<file path="src/rtl/song_recorder_pkg.sv">
// Shared constants, FSM state codes and the key-to-note encoder for the song recorder.
// Optional feature macro used by the top: REC_REST_TRIM_EN.
package song_recorder_pkg;

  localparam int KEY_W   = 7;
  localparam int PITCH_W = 2;
  localparam int CODE_W  = 3;
  localparam int NOTE_W  = PITCH_W + CODE_W;

  typedef logic [NOTE_W-1:0] note_t;

  localparam logic [2:0]  REC_MODE  = 3'b101;
  localparam note_t       NOTE_REST = 5'b00000;

  localparam logic [1:0] ST_IDLE = 2'd0;
  localparam logic [1:0] ST_ARM  = 2'd1;
  localparam logic [1:0] ST_REC  = 2'd2;
  localparam logic [1:0] ST_DONE = 2'd3;

  // Lowest pressed key wins; a rest is always the all-zero note regardless of pitch.
  function automatic note_t note_encode(input logic [KEY_W-1:0] key,
                                        input logic [PITCH_W-1:0] pitch);
    logic [CODE_W-1:0]  code;
    logic [PITCH_W-1:0] oct;
    code = '0;
    for (int i = KEY_W - 1; i >= 0; i--) begin
      if (key[i]) code = CODE_W'(i + 1);
    end
    oct = (pitch == 2'b11) ? 2'b00 : pitch;
    if (code == '0) return NOTE_REST;
    return {oct, code};
  endfunction

endpackage

</file>
<file path="src/rtl/song_recorder_key_debouncer.sv">
// Debounces the encoded {pitch, key_code} note: the output follows only after the
// same note has been sampled DEBOUNCE_CYCLES consecutive clocks.
module song_recorder_key_debouncer
  import song_recorder_pkg::*;
#(
  parameter int DEBOUNCE_CYCLES = 1_000_000
) (
  input  logic               clk,
  input  logic               rst,
  input  logic [KEY_W-1:0]   key,
  input  logic [PITCH_W-1:0] pitch,
  output note_t              note
);

  localparam int CNT_W = $clog2(DEBOUNCE_CYCLES + 1);

  note_t            raw_note;
  note_t            cand;
  logic [CNT_W-1:0] cnt;

  assign raw_note = note_encode(key, pitch);

  // NOTE: sequential state uses <= so every register samples pre-edge values; = here would chain updates within one edge.
  always_ff @(posedge clk) begin
    if (rst) begin
      cand <= NOTE_REST;
      cnt  <= '0;
      note <= NOTE_REST;
    end else if (raw_note != cand) begin
      cand <= raw_note;
      cnt  <= CNT_W'(1);
    end else if (cnt >= CNT_W'(DEBOUNCE_CYCLES - 1)) begin
      note <= cand;
    end else begin
      cnt <= cnt + CNT_W'(1);
    end
  end

endmodule

</file>
<file path="src/rtl/song_recorder.sv">
// Records debounced keyboard notes as {note, duration} entries into a song RAM with a
// registered read port for playback. Define REC_REST_TRIM_EN to drop a trailing rest on stop.
module song_recorder
  import song_recorder_pkg::*;
#(
  parameter int  TICK_CYCLES     = 6_250_000,
  parameter int  DEBOUNCE_CYCLES = 1_000_000,
  parameter int  DEPTH           = 256,
  parameter int  DUR_W           = 6,
  localparam int ADDR_W          = $clog2(DEPTH),
  localparam int ENTRY_W         = NOTE_W + DUR_W
) (
  input  logic               clk,
  input  logic               rst,
  input  logic [2:0]         mode,
  input  logic [KEY_W-1:0]   key,
  input  logic [PITCH_W-1:0] pitch,
  input  logic               rec_start,
  input  logic               rec_stop,
  input  logic [ADDR_W-1:0]  rd_addr,
  output logic [ENTRY_W-1:0] rd_data,
  output logic [ADDR_W:0]    length,
  output logic               recording,
  output logic               full
);

  localparam int               TICK_W  = $clog2(TICK_CYCLES + 1);
  localparam logic [DUR_W-1:0] DUR_MAX = {DUR_W{1'b1}};

  note_t deb_note;

  song_recorder_key_debouncer #(
    .DEBOUNCE_CYCLES(DEBOUNCE_CYCLES)
  ) u_debouncer (
    .clk  (clk),
    .rst  (rst),
    .key  (key),
    .pitch(pitch),
    .note (deb_note)
  );

  logic [1:0]         state, state_d;
  logic [ADDR_W:0]    wr_ptr, wr_ptr_d;
  logic [ADDR_W:0]    length_d;
  logic               full_d;
  note_t              cur_note, cur_note_d;
  logic [DUR_W-1:0]   dur, dur_d, close_dur;
  logic [TICK_W-1:0]  tick_ctr, tick_ctr_d;
  logic               tick, stop_req, note_change;
  logic               close_keep, stop_keep;
  logic               wr_en;
  logic [ENTRY_W-1:0] wr_data;

  assign tick        = (tick_ctr == TICK_W'(TICK_CYCLES - 1));
  assign stop_req    = rec_stop || (mode != REC_MODE);
  assign note_change = (deb_note != cur_note);
  // A tick landing on the closing cycle still counts toward the entry, capped at DUR_MAX.
  assign close_dur   = (tick && dur != DUR_MAX) ? dur + DUR_W'(1) : dur;
  assign close_keep  = (close_dur != '0);

`ifdef REC_REST_TRIM_EN
  assign stop_keep = close_keep && (cur_note != NOTE_REST);
`else
  assign stop_keep = close_keep;
`endif

  // NOTE: every output of this block gets a default first, so no path leaves one unassigned and no latch is inferred.
  always_comb begin
    state_d    = state;
    wr_ptr_d   = wr_ptr;
    length_d   = length;
    full_d     = full;
    cur_note_d = cur_note;
    dur_d      = dur;
    tick_ctr_d = tick_ctr;
    wr_en      = 1'b0;
    wr_data    = {cur_note, close_dur};

    case (state)
      ST_IDLE: begin
        if (rec_start && !rec_stop && mode == REC_MODE) begin
          state_d  = ST_ARM;
          wr_ptr_d = '0;
          full_d   = 1'b0;
        end
      end
      ST_ARM: begin
        if (stop_req) begin
          length_d = '0;
          state_d  = ST_IDLE;
        end else if (deb_note != NOTE_REST) begin
          state_d    = ST_REC;
          cur_note_d = deb_note;
          dur_d      = '0;
          tick_ctr_d = '0;
        end
      end
      ST_REC: begin
        if (stop_req) begin
          wr_en    = stop_keep;
          length_d = wr_ptr;
          state_d  = ST_IDLE;
        end else if (note_change) begin
          wr_en      = close_keep;
          cur_note_d = deb_note;
          dur_d      = '0;
          tick_ctr_d = '0;
        end else if (tick) begin
          tick_ctr_d = '0;
          if (dur == DUR_MAX) begin
            // Saturated: emit a full-length entry and keep timing the same note.
            wr_en = 1'b1;
            dur_d = '0;
          end else begin
            dur_d = dur + DUR_W'(1);
          end
        end else begin
          tick_ctr_d = tick_ctr + TICK_W'(1);
        end
      end
      ST_DONE: begin
        if (rec_start || mode != REC_MODE) state_d = ST_IDLE;
      end
      default: state_d = ST_IDLE;
    endcase

    if (wr_en) begin
      wr_ptr_d = wr_ptr + (ADDR_W+1)'(1);
      if (wr_ptr == (ADDR_W+1)'(DEPTH - 1)) begin
        full_d   = 1'b1;
        length_d = (ADDR_W+1)'(DEPTH);
        state_d  = ST_DONE;
      end else if (state == ST_REC && stop_req) begin
        length_d = wr_ptr + (ADDR_W+1)'(1);
      end
    end
  end

  always_ff @(posedge clk) begin
    if (rst) begin
      state    <= ST_IDLE;
      wr_ptr   <= '0;
      length   <= '0;
      full     <= 1'b0;
      cur_note <= NOTE_REST;
      dur      <= '0;
      tick_ctr <= '0;
    end else begin
      state    <= state_d;
      wr_ptr   <= wr_ptr_d;
      length   <= length_d;
      full     <= full_d;
      cur_note <= cur_note_d;
      dur      <= dur_d;
      tick_ctr <= tick_ctr_d;
    end
  end

  assign recording = (state == ST_ARM) || (state == ST_REC);

  logic [ENTRY_W-1:0] mem [DEPTH];

  // NOTE: the song RAM has no reset so it maps onto block RAM; length=0 already hides stale entries.
  always_ff @(posedge clk) begin
    if (wr_en) mem[wr_ptr[ADDR_W-1:0]] <= wr_data;
  end

  // Addresses at or past the committed length read as the end-of-song marker.
  always_ff @(posedge clk) begin
    if (rst) begin
      rd_data <= '0;
    end else if ({1'b0, rd_addr} < length) begin
      rd_data <= mem[rd_addr];
    end else begin
      rd_data <= '0;
    end
  end

endmodule

</file>
<file path="config.mk">
export PLATFORM = ihp-sg13g2
export DESIGN_NAME = song_recorder
export DESIGN_NICKNAME = d
export VERILOG_FILES = /design/src/rtl/song_recorder_pkg.sv /design/src/rtl/song_recorder_key_debouncer.sv /design/src/rtl/song_recorder.sv
export SDC_FILE = /design/constraint.sdc
export NUM_CORES = 2
export LEC_CHECK = 0
export BUFFER_PORTS_ARGS = -buffer_cell sg13g2_buf_2
export CORE_AREA = 25 25 949 952
export CTS_CLUSTER_DIAMETER = 120
export DETAILED_ROUTE_END_ITERATION = 8
export DIE_AREA = 0 0 974 977
export PLACE_DENSITY = 0.45
export SYNTH_ARGS = -nofsm -noshare
export SYNTH_HDL_FRONTEND = slang
export SYNTH_SLANG_ARGS = --single-unit
</file>
<file path="constraint.sdc">
create_clock -name clk -period 2.29 [get_ports clk]
set_clock_uncertainty 0.05 [all_clocks]
set_input_delay 0.229 -clock clk [delete_from_list [all_inputs] [get_ports clk]]
set_output_delay 0.229 -clock clk [all_outputs]
set_load 0.1 [all_outputs]
</file>
# Word-level counts from Yosys, hierarchy flattened
# Memories as Yosys holds them, arrays and structs flattened. A register that Yosys moved wholly into a read port is not among the register bits.
# Cells that the tools add are included.
[op_classes]
n_reduce_logical = 22
order_cmp = 2
muxes = 60
n_eq_ne = 18
add_sub_neg = 4
n_div = 0
n_mul = 0
shifts = 0
bitwise_logic = 2
[op_table]
columns = ["op", "count"]
rows = [
  ["$mux 23", 5],
  ["$mux 9", 8],
  ["$pmux 23 s2", 1],
  ["$mux 6", 7],
  ["$mux 5", 6],
  ["$add 23x1->23 const B", 1],
  ["$eq 23x23->1 const B", 1],
  ["$mux 3", 7],
  ["$add 20x1->20 const B", 1],
  ["$ge 20x20->1 const B", 1],
  ["$pmux 9 s2", 1],
  ["$mux 2", 8],
  ["$mux 1", 14],
  ["$pmux 6 s2", 1],
  ["$ne 5x5->1", 2],
  ["$pmux 5 s2", 1],
  ["$reduce_and 5->1", 2],
  ["$add 9x1->9 const B", 1],
  ["$eq 9x8->1 const B", 1],
  ["$lt 8x9->1", 1],
  ["$ne 2x2->1 const B", 4],
  ["$pmux 2 s4", 1],
  ["$add 6x1->6 const B", 1],
  ["$eq 2x2->1 const B", 3],
  ["18 further kinds", 29],
]
[totals]
mem_bits_ro = 0
input_bits = 24
latch_bits = 0
output_inout_bits = 22
memories = 1
ff_bits = 85
ram_bits = 2816
[mem_list]
columns = ["name", "depth", "word_bits", "read_ports", "rd_clocked_by_memory_dff", "wr", "line_no", "rtl"]
rows = [
  ["mem", 256, 11, 1, 1, 1, "song_recorder.sv:161", "logic [ENTRY_W-1:0] mem [DEPTH];"],
]

# Logic depth before layout (Yosys ltp)
[logic_depth]
word_depth = 13
depth_mapped = 15
mapped_depth_nobuf = 8

# By module
# A second synthesis with hierarchy kept.
[unflattened]
hier_cells = 9766
hier_area_um2 = 252506.5
[by_module_without_submodules]
columns = ["mod", "area_per_inst_um2", "cells_per_inst", "instances"]
rows = [
  ["song_recorder", 249416.6, 9587, 1],
  ["song_recorder_key_debouncer", 3089.8, 179, 1],
]

# Worst setup path before layout
# OpenSTA, ideal clock, no wires.
[synth_timing]
path_kind = "flip-flop to flip-flop"
startpoint = "register tick_ctr[17]"
endpoint = "memory mem[84][6] (netlist name)"
arrival_ns = 1.824
setup_slack_ns = 0.294
stages_incl_launch_ff = 16
setup_ns = 0.122
n_path_buf = 8
path_cell_list = "dfrbpq_1 -> buf_8 -> and2_2 -> buf_8 -> nand4_1 -> or4_1 -> a21o_1 -> buf_4 -> buf_8 -> nor4_2 -> buf_8 -> buf_16 -> and2_1 -> buf_8 -> buf_8 -> mux2_1"
[synth_via]
elab_chain_len = 9
word_cells_on_any_way = 10
[synth_rtl]
columns = ["item", "line_no", "rtl"]
rows = [
  ["from (decl)", "song_recorder.sv:48", "logic [TICK_W-1:0] tick_ctr, tick_ctr_d;"],
  ["from (signal assigned)", "song_recorder.sv:155", "tick_ctr <= tick_ctr_d;"],
  ["$eq 23x23->1 (*)", "song_recorder.sv:54", "assign tick = (tick_ctr == TICK_W'(TICK_CYCLES - 1));"],
  ["$logic_and 1x1->1", "song_recorder.sv:58", "assign close_dur = (tick && dur != DUR_MAX) ? dur + DUR_W'(1) : dur;"],
  ["$mux 6", "song_recorder.sv:58", ""],
  ["$reduce_bool 6->1", "song_recorder.sv:59", "assign close_keep = (close_dur != '0);"],
  ["$mux 1", "song_recorder.sv:103", "end else if (note_change) begin"],
  ["$mux 1 (*)", "song_recorder.sv:99", "if (stop_req) begin"],
  ["$mux 1 (*)", "song_recorder.sv:79", "case (state)"],
  ["$mux 1 (*)", "song_recorder.sv:165", "if (wr_en) mem[wr_ptr[ADDR_W-1:0]] <= wr_data;"],
  ["$mux 1 (not written as such) (*)", "song_recorder.sv:165", ""],
  ["to (decl)", "song_recorder.sv:161", ""],
]
# Mark *: on every way between the ends. The rest lies on a longest branch, timed or not.

==> results.md <==
* HP Class: flip-flop to flip-flop
* Final Cell Area at 321700 sq um
* Largest net degree at the start of global routing at 17
* Main synth FF type: dfrbpq_1
* Worst setup margin at -0.1951 ns
* Worst IR Drop VDD at 32920 uV
* Initial antenna violation count at 20
* Final worst-path cycle share at 108.5%
* DR pass1 iterations at 5
* Most frequent cells in the layout: tiehi, dfrbpq_1, mux2_1
* Clk Latency, worst-skew pair at 0.53 ns
* First-pass GRT wire length at 927700 um
* CTS tree: done
* Post-DR vias/cell at 5.918
* Seq cells post-synth at 2912
* Hold Path End: mem[71][4]
* # IOs at 46
* Filler cells at 51420
* R2R cell count at 12
* Leakage Power at 35460 nW
* # rows at 244
* Core area at 851800 sq um
* Post-synth top area share at 55.88%
* Clock root buffer: buf_16
* Worst flop-to-flop path startpoint: mem[35][2]
* Area of the multi-input gates at 93580 sq um
* Register Area at 142700 sq um
* Port bufs at 45
* R2r setup slk at -0.20 ns
* Synth area leader: dfrbpq_1
* Clock tree buffer depth at 4
* DRC Markers at 0
* Number of global-route vias before repair at 99710
* Placed inst area at 292200 sq um
* Failing checks: fanout limit, setup timing
* Fin crit period at 2.485 ns
* Diodes inserted at 0
* Max-Cap Viols at 0
* Routed len/inst at 43.02 um
* Max-fanout violation count at 4
* Die Height at 977 um
* RSZ-0062 raised after global routing: true
* Dpl hpwl at 538500 um
* Nets at 15870
* DIE WIDTH at 974 um
* Worst Tran Pin Value at 0.6920 ns
* Initial Utilization at 29.97%
* Total GRT Usage at 8.912%
* Hold depth at 2
* Power Dens Cells at 367.8 nW/um^2
* CP Data Arrival Time at 2.82 ns
* Placer Congestion at 0.4854
* Commonest non-fill, non-tap cell in the layout: tiehi
* Seq/Total Area, Yosys at 55.88%
* Final ANT Viol Nets at 0
* Die area at 951600 sq um
* Crit Path Class: flip-flop to flip-flop
* Setup TNS at -0.5625 ns
* Final Hold Viols at 0
* DR iter-0 viols at 4933
* # Taps at 0
* Synth top area cells: dfrbpq_1, mux2_1, mux4_1
* Vias at 93870
* Syn_area_per_cell at 23.32 sq um
* Syn Inst Count at 10950
* Drt total wl at 682300 um
* Worst Path Required at 2.62 ns
* Final Max Slew Viols at 0
* Status: finished with violations
* Yosys warns at 1
* R2r endpoint: rd_data[2]
* Setup violations, final at 8
* CP Capture Type: flip-flop
* Max Fclk at 402.4 MHz
* Grt total ovfl at 0
* Clock H-tree levels at 6
* Startpoint types: flip-flop
* Post-Syn Area at 255300 sq um
* CTS Sinks at 2912
* Area growth syn-to-layout at 26.01%
* Post-synth cell types at 39
* Worst-path maximum fanout at 2
* Reg clk slew, reported paths at 0.03 ns
* Relative slew slack at 72.40%
* Share of layout cells above drive strength 1 at 16.34%
* Hold_sp: mem[71][4]
* CTS Buf Count at 435
-- worst max-delay path, cell delays in order (launching register included) --
cell      delay [ns]
dfrbpq_1        0.18
mux4_1          0.20
nand2b_1        0.09
o21ai_1         0.15
a22oi_1         0.36
buf_8           0.17
nand3_1         0.11
buf_4           0.12
a221oi_1        0.39
buf_4           0.22
o21ai_1         0.11
buf_4           0.12
nor3_2          0.06
-- layer usage --
metal	vias to the layer above	wire length, um	track usage [%]
Metal1	48800	-	-
Metal2	43880	339700	19.96
Metal3	1176	329200	15.87
Metal4	13	13170	0.1414
Metal5	-	253	0
-- state kept, by name (all words and copies together), names as in the netlist --
register / flops
tick_ctr: 23
length: 9
mem: 2816
wr_ptr: 9
cur_note: 5
full: 1
rd_data: 11
u_debouncer.cand: 5
dur: 6
state: 2
u_debouncer.note: 5
u_debouncer.cnt: 20
-- how the worst max path moves through the flow --
| stage | start | to | cells after the start |
|---|---|---|---|
| after floorplan | tick_ctr[17] | mem[84][6] | 15 |
| final | mem[35][2] | rd_data[2] | 12 |
| after global placement | rd_addr[2] | rd_data[2] | 16 |
| after CTS | mem[34][2] | rd_data[2] | 12 |
| after global routing | mem[34][2] | rd_data[2] | 12 |
| after detailed placement | rd_addr[2] | rd_data[2] | 16 |
-- cell type report --
class,instances,area share [%]
inverter,37,0.06317
tie,2912,6.569
sequential,2912,44.34
multi-input combinational,6671,29.09
clock buffer,456,6.429
timing repair buffer,2873,13.50
-- synthesized netlist by cell type, types with 108 or more instances --
cell	n
a21oi_1	167
a22oi_1	137
buf_1	300
buf_2	297
buf_4	342
buf_8	361
dfrbpq_1	2912
mux2_1	1568
mux4_1	679
nand2_1	1585
nand2_2	108
nand2b_1	171
nor2_1	189
o21ai_1	1543
-- through the flow --
stage | std cells | power [mW] | setup WS (ns) | hold WS [ns] | util [%]
after floorplan | 13860 | 72.04 | 0.2936 | 0.2104 | -
after global placement | 15200 | 73.69 | -1.147 | 0.2197 | 34.31
after detailed placement | 15200 | 73.67 | -1.156 | 0.2234 | 34.31
after CTS | 15780 | 118.5 | -0.5327 | 0.02806 | 37.19
after global routing | 15860 | 120.7 | -0.5902 | 0.01557 | 37.77
final | 15860 | 118.3 | -0.1951 | 0.2288 | 37.77
-- cells by family (layout without fill, tap and decap cells) --
group	Yosys count	in the layout	synth area share, %
simple gates	2438	2438	7.696
buf+inv	1362	3366	7.712
xor+xnor	43	43	0.2445
mux	2247	2247	21.28
compound gates	1943	1943	7.188
flops	2912	2912	55.88
other cells	1	2912	0.002843
-- where the power goes --
part / switching, mW / internal (mW) / total [mW]
Combinational: 2.23 / 2.02 / 4.26
Sequential: 0.00486 / 68.9 / 68.9
Clock: 16.2 / 28.9 / 45.2
Total: 18.5 / 99.8 / 118
-- repair_timing --
| item | CTS | global route |
|---|---|---|
| hold endpoints to repair | 46 | 0 |
| pin swaps | 36 | 36 |
| gates resized for setup | 302 | 450 |
| setup endpoints to repair | 1934 | 2598 |
| hold buffers | 27 | 0 |
| setup buffers | 100 | 109 |
Power figures use the tool's default switching activity.
